==> config.mk <==
export PLATFORM = asap7
export DESIGN_NAME = sdram_arbiter
export DESIGN_NICKNAME = d
export VERILOG_FILES = /design/src/rtl/sdram_arbiter_pkg.sv /design/src/rtl/sdram_arbiter_burst_ptr.sv /design/src/rtl/sdram_arbiter.sv
export SDC_FILE = /design/constraint.sdc
export NUM_CORES = 1
export LEC_CHECK = 0
export ABC_AREA = 1
export ABC_CLOCK_PERIOD_IN_PS = 962
export BUFFER_PORTS_ARGS = -buffer_cell BUFx2_ASAP7_75t_R
export CAP_MARGIN = 10
export CORE_UTILIZATION = 30
export CORNER = TC
export CTS_BUF_LIST = BUFx4_ASAP7_75t_R BUFx8_ASAP7_75t_R
export DETAILED_ROUTE_END_ITERATION = 10
export PLACE_DENSITY = 0.55
export SLEW_MARGIN = 20
export SYNTH_ARGS = -nofsm -noshare
export SYNTH_HDL_FRONTEND = slang
export SYNTH_SLANG_ARGS = --single-unit
==> constraint.sdc <==
# times in ps, capacitances in fF
create_clock -name Clk -period 962 [get_ports Clk]
set_clock_uncertainty 5 [all_clocks]
set_input_delay 0 -clock Clk [delete_from_list [all_inputs] [get_ports Clk]]
set_output_delay 0 -clock Clk [all_outputs]
set_load 1 [all_outputs]
==> src/rtl/sdram_arbiter_pkg.sv <==
// Shared parameters and state encoding for the SDRAM command arbiter and its burst pointers.
package sdram_arbiter_pkg;

    localparam int ASIZE      = 13;
    localparam int BSIZE      = 2;
    localparam int CSIZE      = 9;
    localparam int LSIZE      = BSIZE + ASIZE + CSIZE;
    localparam int BURST_LEN  = 8;
    localparam int REF_PERIOD = 1562;

    typedef enum logic [2:0] {
        WAIT_INIT = 3'd0,
        IDLE      = 3'd1,
        REF       = 3'd2,
        WRITE     = 3'd3,
        READ      = 3'd4
    } arb_state_t;

endpackage

==> src/rtl/sdram_arbiter_burst_ptr.sv <==
// Wrapping linear burst pointer: reload from the region start, or step by one burst
// and fall back to the start once the region end is reached.
module sdram_burst_ptr #(
    parameter int LSIZE     = 24,
    parameter int BURST_LEN = 8
) (
    input  logic             clk,
    input  logic             rst_n,
    input  logic             load,
    input  logic             advance,
    input  logic [LSIZE-1:0] start_addr,
    input  logic [LSIZE-1:0] max_addr,
    output logic [LSIZE-1:0] ptr
);

    logic [LSIZE-1:0] nxt;

    // Carry out of the MSB is intentionally dropped; max_addr is exclusive.
    assign nxt = ptr + LSIZE'(BURST_LEN);

    always_ff @(posedge clk or negedge rst_n) begin
        if (!rst_n) begin
            ptr <= '0;
        end else if (load) begin
            ptr <= start_addr;
        end else if (advance) begin
            ptr <= (nxt >= max_addr) ? start_addr : nxt;
        end
    end

endmodule

==> src/rtl/sdram_arbiter.sv <==
// Command scheduler in front of the SDRAM command engine: refresh timer, round-robin
// write/read arbitration and bank/row/column presentation of the granted burst.
module sdram_arbiter
    import sdram_arbiter_pkg::*;
#(
    parameter int ASIZE      = sdram_arbiter_pkg::ASIZE,
    parameter int BSIZE      = sdram_arbiter_pkg::BSIZE,
    parameter int CSIZE      = sdram_arbiter_pkg::CSIZE,
    parameter int LSIZE      = BSIZE + ASIZE + CSIZE,
    parameter int BURST_LEN  = sdram_arbiter_pkg::BURST_LEN,
    parameter int REF_PERIOD = sdram_arbiter_pkg::REF_PERIOD
) (
    input  logic             Clk,
    input  logic             Rst_n,
    input  logic             init_done,
    input  logic             Wr_req,
    input  logic             Rd_req,
    input  logic [LSIZE-1:0] Wr_addr,
    input  logic [LSIZE-1:0] Wr_max_addr,
    input  logic             Wr_load,
    input  logic [LSIZE-1:0] Rd_addr,
    input  logic [LSIZE-1:0] Rd_max_addr,
    input  logic             Rd_load,
    output logic             ref_en,
    input  logic             ref_done,
    output logic             wr_en,
    input  logic             wr_done,
    output logic             rd_en,
    input  logic             rd_done,
    output logic [BSIZE-1:0] sd_baddr,
    output logic [ASIZE-1:0] sd_raddr,
    output logic [CSIZE-1:0] sd_caddr,
    output logic [2:0]       main_state,
    output logic             ref_overrun
);

    localparam int TW = $clog2(REF_PERIOD);

    arb_state_t       state, next_state;
    logic [TW-1:0]    ref_timer;
    logic             ref_pending;
    logic             rr_last_wr;
    logic             timer_run, ref_tc;
    logic             grant_ref, grant_wr, grant_rd;
    logic [LSIZE-1:0] wr_ptr, rd_ptr;

    assign main_state = state;

    // The timer already counts on the edge that leaves WAIT_INIT, so the first
    // refresh request lands exactly REF_PERIOD cycles after init completes.
    assign timer_run = (state != WAIT_INIT) || init_done;
    assign ref_tc    = timer_run && (ref_timer == TW'(REF_PERIOD - 1));

    always_ff @(posedge Clk or negedge Rst_n) begin
        if (!Rst_n) begin
            ref_timer   <= '0;
            ref_pending <= 1'b0;
            ref_overrun <= 1'b0;
        end else begin
            if (!timer_run || ref_tc) begin
                ref_timer <= '0;
            end else begin
                ref_timer <= ref_timer + TW'(1);
            end
            if (ref_tc) begin
                ref_pending <= 1'b1;
            end else if (grant_ref) begin
                ref_pending <= 1'b0;
            end
            if (ref_tc && ref_pending) begin
                ref_overrun <= 1'b1;
            end
        end
    end

    always_ff @(posedge Clk or negedge Rst_n) begin
        if (!Rst_n) begin
            state <= WAIT_INIT;
        end else begin
            state <= next_state;
        end
    end

    always_comb begin
        next_state = state;
        grant_ref  = 1'b0;
        grant_wr   = 1'b0;
        grant_rd   = 1'b0;
        case (state)
            WAIT_INIT: if (init_done) next_state = IDLE;
            IDLE: begin
                if (ref_pending) begin
                    next_state = REF;
                    grant_ref  = 1'b1;
                end else if (Wr_req && (!Rd_req || !rr_last_wr)) begin
                    next_state = WRITE;
                    grant_wr   = 1'b1;
                end else if (Rd_req) begin
                    next_state = READ;
                    grant_rd   = 1'b1;
                end
            end
            REF:     if (ref_done) next_state = IDLE;
            WRITE:   if (wr_done)  next_state = IDLE;
            READ:    if (rd_done)  next_state = IDLE;
            default: next_state = WAIT_INIT;
        endcase
    end

    // Address outputs are captured only at grant, so a pointer reload never disturbs a burst in flight.
    always_ff @(posedge Clk or negedge Rst_n) begin
        if (!Rst_n) begin
            ref_en     <= 1'b0;
            wr_en      <= 1'b0;
            rd_en      <= 1'b0;
            rr_last_wr <= 1'b0;
            sd_baddr   <= '0;
            sd_raddr   <= '0;
            sd_caddr   <= '0;
        end else begin
            ref_en <= grant_ref;
            wr_en  <= grant_wr;
            rd_en  <= grant_rd;
            if (grant_wr) begin
                rr_last_wr <= 1'b1;
                sd_caddr   <= wr_ptr[CSIZE-1:0];
                sd_raddr   <= wr_ptr[CSIZE+ASIZE-1:CSIZE];
                sd_baddr   <= wr_ptr[LSIZE-1:CSIZE+ASIZE];
            end else if (grant_rd) begin
                rr_last_wr <= 1'b0;
                sd_caddr   <= rd_ptr[CSIZE-1:0];
                sd_raddr   <= rd_ptr[CSIZE+ASIZE-1:CSIZE];
                sd_baddr   <= rd_ptr[LSIZE-1:CSIZE+ASIZE];
            end
        end
    end

    sdram_burst_ptr #(
        .LSIZE     (LSIZE),
        .BURST_LEN (BURST_LEN)
    ) u_wr_ptr (
        .clk        (Clk),
        .rst_n      (Rst_n),
        .load       (Wr_load),
        .advance    ((state == WRITE) && wr_done),
        .start_addr (Wr_addr),
        .max_addr   (Wr_max_addr),
        .ptr        (wr_ptr)
    );

    sdram_burst_ptr #(
        .LSIZE     (LSIZE),
        .BURST_LEN (BURST_LEN)
    ) u_rd_ptr (
        .clk        (Clk),
        .rst_n      (Rst_n),
        .load       (Rd_load),
        .advance    ((state == READ) && rd_done),
        .start_addr (Rd_addr),
        .max_addr   (Rd_max_addr),
        .ptr        (rd_ptr)
    );

endmodule

==> run_results.csv, run 1 <==
group,metric,value,unit
timing,worst_pin_slew,182.5,ps
timing,setup_viol,0,
layout,areaGrowthSynthToFinish,26.20,%
routing,wl,3.061,mm
hold_path,hp-class,"in -> reg",
floorplanning,die_w,22.65,microns
timing,rsz0062_at_grt,"no",
clock_tree,clock_latency,70,ps
clock_tree,clk_pin_slew,27,ps
placed_design,gp_congestion,0.5552,
timing,hold_viol,0,
timing,timing.setup.tns,0,ps
routing,viasPerCell,6.070,
routing,routedWlPerCell,1.852,microns
pwr,comb_power_share,63.7,%
layout,fin_nets,1603,
floorplanning,rows,76,
pwr,power_switching,0.3448,mW
clock_tree,root_buffer,"BUFx4",
clock_tree,cts_setup_buffers,0,
setup_path,start_kind,"flip-flop",
synthesis,synth.area.top_cells,"DFFASRHQNx1, NOR2x1, NAND2x1, OAI21x1, AOI21x1",
synthesis,synthCells,1066,
clock_tree,cts_tree,"built",
pwr,pwr-share-clk,8.4,%
layout,seq_area,34.88,sq um
floorplanning,start_util,30.29,%
routing,vias,10034,
floorplanning,pin_count,137,
routing,antenna_left,0,
synthesis,synth_ff_type,"DFFASRHQNx1",
floorplanning,core-area,422.2,sq um
floorplanning,die_area,512.8,sq um
synthesis,synth_area_per_cell,0.1200,sq um
routing,firstDrtPassIters,3,
placed_design,dp_hpwl,2.422,mm
global_route,grt_overflow,0,
timing,relSlewSlack,42.98,%
clock_tree,cts_made_buffers,9,
synthesis,synth.distinct_cells,38,
pwr,power.internal,0.3720,mW
synthesis,synthArstFlopShare,100.0,%
layout,finalNonFillerCells,1653,
synthesis,netlist.top_cell.by_area,"DFFASRHQNx1",
setup_path,end_kind,"flip-flop",
layout,layout_common_cells,"BUFx2, INVx1, NOR2x1",
placed_design,dp.cells,1420,
routing,drc,0,
synthesis,synth_seq_cells,92,
layout,diodes,0,
synthesis,yosysSeqAreaShare,27.27,%
synthesis,yosysTopAreaCellShare,27.27,%
layout,finalInstanceArea,161.4,sq um
pwr,swShare,48.10,%
layout,drive_above_1_share,33.78,%
hold_path,min_delay_path_depth,7,
clock_tree,htree_levels,3,
routing,drtIter0Drc,138,
layout,multi_input_area,81.06,sq um
setup_path,reg2reg_slack,348,ps
pwr,power_density,4442,nW/um^2
pwr,ir_worst_vdd,0.8784,mV
setup_path,cp_data_arrival_time,664,ps
clock_tree,cts.sinks,92,
job,cap_viol_max_count,0,
outcome,status,"finished clean",
placed_design,port_buffers,136,
layout,fin_util,38.23,%
global_route,grt_pass1_wl,4.862,mm
global_route,grt_max_degree,68,
setup_path,r2r_cells,17,
pwr,leakagePower,105.7,nW
setup_path,worstPathRequired,1012,ps
global_route,grtUsageTotal,7.432,%
timing,finalMaxSlewViolations,0,
setup_path,r2r-start,"u_rd_ptr.ptr[3]",
timing,min_period,613.9,ps
clock_tree,clk_path_buf_depth,2,
synthesis,syn_area,127.9,sq um
layout,fill_cells,2268,
setup_path,worstReg2RegEnd,"u_rd_ptr.ptr[0]",
setup_path,worst-path-max-fanout,21,
timing,fmax,1629,MHz
synthesis,yosysWarningCount,1,
placed_design,placement.cell_area,143.6,sq um
setup_path,crit_type,"reg -> reg",
hold_path,min_to,"u_wr_ptr.ptr[0]",
hold_path,hp-start,"Wr_addr[0]",
layout,layout_commonest_cell,"BUFx2",
clock_tree,post_cts_resized,0,
global_route,grt_pass1_vias,9708,
floorplanning,fp.dieH,22.65,microns
pwr,p_seq_share,27.9,%
timing,fin_crit_sh,63.82,%
-- power by group through the flow --
stage / registers, mW / logic, mW / clock network, mW
2_1_floorplan: 0.194 / 0.362 / 0
3_3_place_gp: 0.203 / 0.417 / 0
3_5_place_dp: 0.204 / 0.418 / 0
4_1_cts: 0.200 / 0.459 / 0.0624
5_1_grt: 0.203 / 0.483 / 0.0658
6_report: 0.200 / 0.456 / 0.0605
-- state kept, by name, indices dropped and copies added (netlist names) --
name          cells
u_rd_ptr.ptr     24
u_wr_ptr.ptr     24
sd_raddr         13
ref_timer        11
sd_caddr          9
main_state        3
sd_baddr          2
rd_en             1
ref_en            1
ref_overrun       1
ref_pending       1
rr_last_wr        1
wr_en             1
-- worst max path at each step --
stage                       end       startpoint  depth (start not counted)  slack [ps]
6_report        u_rd_ptr.ptr[0]  u_rd_ptr.ptr[3]                         17         348
5_1_grt         u_rd_ptr.ptr[0]  u_rd_ptr.ptr[3]                         17         321
4_1_cts         u_rd_ptr.ptr[8]  u_rd_ptr.ptr[3]                         18         354
3_5_place_dp    u_rd_ptr.ptr[2]  u_rd_ptr.ptr[3]                         16         367
3_3_place_gp    u_rd_ptr.ptr[1]  u_rd_ptr.ptr[3]                         16         380
2_1_floorplan  u_wr_ptr.ptr[23]  u_wr_ptr.ptr[3]                         15         496
-- Yosys cell counts, types with 3 or more instances --
library cell    n
NAND3x1        23
NOR3x1         12
NOR2x1        147
BUFx2          18
AO21x1         39
AOI211x1       28
NAND2x2        16
OA21x2          9
INVx1         196
NOR2x2         12
NAND2x1       134
OR2x2           8
BUFx6f          7
AND2x2         45
OR3x1           3
XOR2x2         31
OAI21x1        98
BUFx3           3
AO22x1          3
AND3x1         28
DFFASRHQNx1    92
AOI21x1        89
XOR2x1          3
-- logic make-up after synthesis --
kind of cell,share of synthesized area [%]
AO/OA/AOI/OAI,25.33
XOR/XNOR,4.560
buffers and inverters,9.303
flip-flops,27.27
other,0.03420
AND/OR/NAND/NOR,33.50
-- stage by stage --
step	total power [mW]	worst slack (ps)	hold WS (ps)
2_1_floorplan	0.5558	495.8	-26.16
3_5_place_dp	0.6218	367.2	7.513
4_1_cts	0.7211	354.1	0.08509
5_1_grt	0.7526	321.1	1.314
6_report	0.7169	348.1	6.609
3_3_place_gp	0.6205	379.9	7.628
-- metal layers --
layer  routed length [microns]  track usage, %  up-vias  share of wire (%)
M5                         102           1.914        0                3.3
M3                        1458           14.59      413                 48
M2                        1283           17.85     5412                 42
M1                           -               -     4118                  -
M7                           0               0        -                  0
M4                         217           1.904       91                7.1
M6                           0               0        0                  0
-- worst max-delay path, cell delays in order, from the launching register on --
cell and delay [ps]:
DFFASRHQNx1 91, NOR2x2 31, NAND2x2 24, NOR2x1 53
NAND2x2 58, NOR2x1 40, NOR2x2 19, NAND2x1 12
NAND2x1 19, NOR2x2 20, NAND2x1 25, NOR2x1 18
NOR2x1 23, NAND2x2 49, NAND2x1 47, NAND2x1 18
NAND2x1 13, BUFx2 18
-- area by class of cell --
class	count	share of cell area, %
multi-input cells	743	50.23
flip-flops and latches	92	21.61
repair buffers	361	16.69
inverters	198	5.384
well taps	152	2.746
tie cells	92	2.493
clock buffers	10	0.6324
clock inverters	5	0.2168
-- what timing repair did --
item	4_1_cts	5_1_grt
endpoints found under the setup margin	0	0
hold buffers	213	3
endpoints found under the hold margin	79	29
Note: power is estimated with default switching activity, not from simulation.
==> run 2, diff against run 1 <==
- ABC_AREA: 1 -> 0
- ABC_CLOCK_PERIOD_IN_PS: 962 -> 560
- PLACE_DENSITY: 0.55 -> 0.57
- clock period: 962 -> 560 ps (I/O delays scaled with it)
==> run 2 against run 1 <==
  * Core utilization up 0.62 points
  * Fmax up 12%
  * Final area down 13%
  * Clock-buffer cell count up 3
  * Combinational power up 88%
  * Synthesized cell count down 18%
  * Worst hold slack worse by 3.6 ps
  * Flip-flop and latch count unchanged
  * Sequential share of layout area up 3.3 points
  * Power up 88%
  * Critical endpoint is now u_rd_ptr.ptr[1]
  * Largest cell class unchanged
==> run_results.csv, run 2 <==
group,metric,value,unit
global_route,grt_pass1_wl,4.561,mm
timing,setup_slack,13.57,ps
global_route,grt_max_degree,57,
clock_tree,cts.sinks,92,
synthesis,synth_area_per_cell,0.1257,sq um
timing,hold_viol,0,
global_route,grtUsageTotal,7.837,%
setup_path,max_stage_delay,84,ps
routing,route.m4.wl,229,microns
clock_tree,cts_tree,"built",
floorplanning,die_w,21.14,microns
pwr,comb_power_share,63.5,%
timing,finalMaxSlewViolations,0,
clock_tree,clk_path_buf_depth,2,
clock_tree,root_buffer,"BUFx4",
synthesis,synth.distinct_cells,45,
layout,fin_nets,1364,
timing,fin_crit_sh,97.58,%
setup_path,worstPathCellList,"OR4x1 -> OR3x1 -> OR4x1 -> AOI21x1 -> XNOR2x2 -> AND3x1 -> AND5x1 -> AO21x1 -> BUFx3 -> AND3x1 -> BUFx2 -> AO21x1",
timing,fmax,1830,MHz
timing,relSlewSlack,42.93,%
clock_tree,htree_levels,3,
hold_path,hp-class,"in -> async",
routing,wl_m2,1.225,mm
pwr,power_density,9634,nW/um^2
global_route,grt_overflow,0,
layout,layout_commonest_cell,"BUFx2",
synthesis,yosysTopAreaCellShare,31.74,%
setup_path,critPathSlowestCell,"DFFASRHQNx1",
pwr,swShare,40.35,%
routing,dr_wl_m3,1.341,mm
placed_design,placement.cell_area,125.9,sq um
routing,antenna_left,0,
layout,fill_cells,1934,
clock_tree,cts_made_buffers,9,
job,cap_viol_max_count,0,
pwr,ir_worst_vdd,1.699,mV
timing,timing.setup.tns,0,ps
layout,finalInstanceArea,139.9,sq um
placed_design,dpl_worst_slack,27.93,ps
setup_path,start_kind,"flip-flop",
pwr,power.internal,0.8041,mW
synthesis,synth_ff_type,"DFFASRHQNx1",
outcome,status,"finished clean",
floorplanning,core-area,360.3,sq um
routing,vias,9784,
clock_tree,clock_latency,69,ps
timing,whs,2.989,ps
placed_design,dp_hpwl,2.197,mm
clock_tree,clk_pin_slew,31,ps
setup_path,cp.buffers_inverters,2,
routing,drtIter0Drc,191,
layout,areaGrowthSynthToFinish,27.36,%
floorplanning,pin_count,137,
layout,drive_above_1_share,42.28,%
layout,diodes,0,
placed_design,gp_congestion,0.5621,
floorplanning,rows,70,
clock_tree,post_cts_resized,0,
floorplanning,start_util,30.50,%
synthesis,netlist.top_cell.by_area,"DFFASRHQNx1",
timing,worst_pin_slew,182.6,ps
floorplanning,fp.dieH,21.14,microns
setup_path,cp_data_arrival_time,592,ps
setup_path,worstPathRequired,606,ps
setup_path,end_kind,"flip-flop",
floorplanning,die_area,446.8,sq um
timing,setup_viol,0,
placed_design,port_buffers,136,
synthesis,synth_seq_cells,92,
layout,largestRegisters,"u_rd_ptr.ptr: 24 flops, u_wr_ptr.ptr: 24 flops, sd_raddr: 13 flops",
pwr,pwr-share-clk,8.8,%
setup_path,crit_family,"simple AND/OR/NAND/NOR gates",
synthesis,yosysMostFrequentCell,"INVx1",
setup_path,worst-path-max-fanout,28,
synthesis,synth.area.top_cells,"DFFASRHQNx1, AO21x1, AND3x1, OR3x1, XNOR2x2",
synthesis,synth_common_cells,"INVx1, DFFASRHQNx1, AO21x1, AND3x1, OR3x1",
synthesis,synthCells,874,
timing,min_period,546.4,ps
routing,viasPerCell,6.974,
routing,drc,0,
timing,rsz0062_at_grt,"no",
routing,wl,2.919,mm
setup_path,crit_type,"reg -> reg",
routing,firstDrtPassIters,4,
synthesis,yosysSeqAreaShare,31.74,%
routing,routedWlPerCell,2.081,microns
layout,layout_common_cells,"BUFx2, INVx1, DFFASRHQNx1, TIEHIx1, AO21x1",
pwr,leakagePower,96.96,nW
synthesis,syn_area,109.9,sq um
synthesis,synthArstFlopShare,100.0,%
synthesis,yosysWarningCount,1,
pwr,p_seq_share,27.7,%
pwr,power_switching,0.5440,mW
global_route,grt_pass1_vias,8952,
[run 2: cell count changes after synthesis, moves of 28 or more]
cell / previous run / this run
AND3x1: 28 / 78
AOI21x1: 89 / 19
NAND2x1: 134 / 34
AO21x1: 39 / 84
OR3x1: 3 / 69
OA211x2: 2 / 35
XNOR2x2: 1 / 29
INVx1: 196 / 106
OAI21x1: 98 / 19
NOR2x1: 147 / 37
[run 2: cells by family (layout without fill, tap and decap cells)]
family                   after synthesis  in the layout  share of synthesized area, %
buffers and inverters                160            458                         8.705
XOR/XNOR                              41             41                         5.998
other                                  1             92                       0.03981
adder cells (fa/ha/maj)                5              5                        0.5971
AO/OA/AOI/OAI                        245            245                         25.50
AND/OR/NAND/NOR                      330            330                         27.42
flip-flops                            92             92                         31.74
[run 2: area by class of cell]
type | instances | area, sq um | share of cell area (%)
tie | 92 | 4.024 | 2.876
sequential | 92 | 34.88 | 24.92
clock inverter | 3 | 0.2479 | 0.1771
clock buffer | 13 | 1.473 | 1.052
multi-input combinational | 621 | 65.39 | 46.73
timing repair buffer | 336 | 25.21 | 18.01
inverter | 106 | 4.636 | 3.313
tap | 140 | 4.082 | 2.917
[run 2: power by group through the flow]
stage | clock, mW | combinational [mW] | sequential [mW]
after floorplan | 0 | 0.692 | 0.367
after global placement | 0 | 0.808 | 0.380
after detailed placement | 0 | 0.812 | 0.380
after CTS | 0.121 | 0.850 | 0.374
after global routing | 0.127 | 0.900 | 0.379
final | 0.119 | 0.857 | 0.373
[run 2: repair_timing]
item	CTS	global route
hold buffers	164	0
endpoints found under the hold margin	91	0
setup endpoints to repair	0	16
setup buffers	0	4
[run 2: routing by layer]
layer | track usage (%) | vias up | share of wire [%]
M1 | - | 3767 | -
M4 | 1.738 | 83 | 7.8
M2 | 19.20 | 5406 | 42
M5 | 2.500 | 0 | 4.2
M6 | 0 | 0 | 0
M3 | 14.90 | 528 | 46
M7 | 0 | - | 0
[run 2: worst paths after layout]
check / start / end / slack, ps / cells after the start
max: u_rd_ptr.ptr[8] / u_rd_ptr.ptr[1] / 14 / 12
min reg2reg: ref_overrun / ref_overrun / 52 / 1
min in group Clk: Rd_req / main_state[0] / 4 / 6
min: Rst_n / u_wr_ptr.ptr[0] / 3 / 4
max in group asynchronous: Rst_n / rr_last_wr / 501 / 4
max reg2reg: u_rd_ptr.ptr[8] / u_rd_ptr.ptr[1] / 14 / 12
[run 2: worst register-to-register path, delay by kind of cell (launching register included)]
kind | cells | stage delay [ps]
flops | 1 | 84
xor+xnor | 1 | 30
simple gates | 6 | 283
compound gates | 3 | 63
buf+inv | 2 | 63
[run 2: through the flow]
stage | util (%) | power, mW | std cells
finish | 38.84 | 1.348 | 1403
global route | 38.84 | 1.406 | 1403
CTS | 38.75 | 1.346 | 1399
detailed placement | 34.95 | 1.192 | 1219
global placement | 34.87 | 1.187 | 1217
floorplan | - | 1.059 | 965
==> run 3, diff against run 2 <==
- BUFFER_PORTS_ARGS: -buffer_cell BUFx2_ASAP7_75t_R -> not set
- DONT_BUFFER_PORTS: not set -> 1
- PLACE_DENSITY: 0.57 -> 0.54
- REMOVE_ABC_BUFFERS: not set -> 1
==> run 3 against run 2 <==
  * Die area did not move
  * Flip-flop and latch count unchanged
  * Worst hold slack worse by 0.78 ps
  * Critical path depth rose by 1
  * Fmax is 0.87% higher
  * Combinational power rose by 0.6%
  * Final cell count is 5.8% lower
  * Final area down 4.1%
  * Largest power group unchanged
==> run_results.csv, run 3 (synthesized netlist as in run 2, its figures left out) <==
group,metric,value,unit
outcome,status,"finished clean",
timing,min_period,541.7,ps
clock_tree,cts_made_buffers,9,
timing,whs,2.213,ps
routing,vias,9315,
timing,hold_viol,0,
layout,diodes,0,
placed_design,placement.cell_area,116.0,sq um
routing,top_layer,"M5",
setup_path,crit_type,"reg -> reg",
placed_design,port_buffers,0,
layout,areaGrowthSynthToFinish,22.12,%
timing,relSlewSlack,20.91,%
global_route,grt_max_degree,93,
routing,drc,0,
setup_path,worstReg2RegEnd,"u_rd_ptr.ptr[6]",
pwr,power_density,10070,nW/um^2
routing,routedWlPerCell,2.202,microns
routing,viasPerCell,7.046,
setup_path,r2r-start,"u_rd_ptr.ptr[7]",
clock_tree,clk_pin_slew,29,ps
global_route,grt_overflow,0,
setup_path,start_kind,"flip-flop",
routing,route.m4.wl,234,microns
timing,fmax,1846,MHz
setup_path,worst-path-max-fanout,28,
routing,antenna_left,0,
pwr,ir_worst_vdd,1.829,mV
layout,finalInstanceArea,134.2,sq um
layout,layout_common_cells,"BUFx2, INVx1, DFFASRHQNx1, TIEHIx1, AO21x1",
clock_tree,cts_tree,"built",
pwr,leakagePower,91.80,nW
setup_path,cp_data_arrival_time,589,ps
floorplanning,core-area,360.3,sq um
hold_path,hp-class,"in -> async",
routing,wl,2.911,mm
clock_tree,clk_path_buf_depth,2,
global_route,grt_pass1_wl,4.456,mm
timing,fin_crit_sh,96.73,%
timing,finalMaxSlewViolations,0,
global_route,grt_pass1_vias,8464,
floorplanning,rows,70,
routing,dr_wl_m3,1.369,mm
placed_design,dp_hpwl,2.135,mm
pwr,totalPowerFinal,1.351,mW
layout,fill_cells,1854,
timing,setup_viol,0,
clock_tree,clock_latency,68,ps
clock_tree,cts.sinks,92,
routing,wl_m2,1.168,mm
layout,largestRegisters,"u_rd_ptr.ptr: 24 flops, u_wr_ptr.ptr: 24 flops, sd_raddr: 13 flops",
setup_path,reg2reg_slack,18,ps
layout,fin_util,37.24,%
timing,rsz0062_at_grt,"no",
setup_path,r2r_cells,13,
setup_path,end_kind,"flip-flop",
floorplanning,fp.dieH,21.14,microns
clock_tree,root_buffer,"BUFx4",
layout,drive_above_1_share,38.41,%
placed_design,gp_congestion,0.5580,
clock_tree,htree_levels,3,
setup_path,worstPathRequired,607,ps
floorplanning,die_w,21.14,microns
global_route,grtUsageTotal,7.830,%
timing,worst_pin_slew,253.1,ps
job,cap_viol_max_count,0,
layout,layout_commonest_cell,"BUFx2",
floorplanning,die_area,446.8,sq um
routing,drtIter0Drc,209,
layout,fin_nets,1283,
routing,firstDrtPassIters,4,
floorplanning,pin_count,137,
floorplanning,start_util,30.50,%
## run 3: cell count changes in the layout (fill, tap and decap cells not counted), sizes merged
cell | before | now
BUF | 349 | 267
INV | 109 | 110
## run 3: area by class of cell
class	count	area, sq um	share of cell area (%)
tap	140	4.082	3.042
sequential	92	34.88	25.99
multi-input combinational	621	65.41	48.74
clock buffer	12	1.298	0.9671
clock inverter	4	0.2916	0.2173
inverter	106	4.636	3.455
timing repair buffer	255	19.57	14.58
tie	92	4.024	2.999
## run 3: metrics by stage
stage,cells,setup TNS (ps),worst slack (ps)
floorplan,911,-2176,-96.97
global route,1322,0,1.059
detailed placement,1082,0,51.79
finish,1322,0,18.29
CTS,1318,0,11.01
global placement,1080,0,56.83
## run 3: worst max-delay path by stage
stage,slack [ps],to,start,depth (start not counted)
2_1_floorplan,-97,u_wr_ptr.ptr[10],u_wr_ptr.ptr[3],10
3_3_place_gp,57,u_wr_ptr.ptr[6],u_wr_ptr.ptr[12],12
3_5_place_dp,52,u_wr_ptr.ptr[7],u_wr_ptr.ptr[12],12
4_1_cts,11,u_wr_ptr.ptr[18],u_wr_ptr.ptr[12],16
5_1_grt,1,u_wr_ptr.ptr[18],u_wr_ptr.ptr[11],16
6_report,18,u_rd_ptr.ptr[6],u_rd_ptr.ptr[7],13
## run 3: report_power, final
part / internal [mW] / switching (mW) / total [mW]
Clock: 0.0439 / 0.0710 / 0.115
Sequential: 0.303 / 0.0699 / 0.373
Combinational: 0.458 / 0.404 / 0.862
Total: 0.805 / 0.545 / 1.35
## run 3: critical path, stage by stage (launching register included)
cell and delay [ps]:
DFFASRHQNx1 79, OR4x1 55, OR3x1 51, OR4x1 55
AOI21x1 27, XNOR2x2 31, AND3x1 29, AND5x1 43
AO21x1 25, BUFx6f 30, AND3x1 29, BUFx2 19
AO221x1 18, BUFx2 19
## run 3: metal layers
layer  up-vias  track usage [%]
M7           -                0
M5           0            3.019
M6           0                0
M2        5119            18.01
M1        3605                -
M3         485            15.19
M4         106            2.117
## run 3: repair_timing
action | in CTS | in global routing
endpoints found under the hold margin | 175 | 4
hold buffers | 220 | 2
setup buffers | 0 | 2
endpoints found under the setup margin | 0 | 12
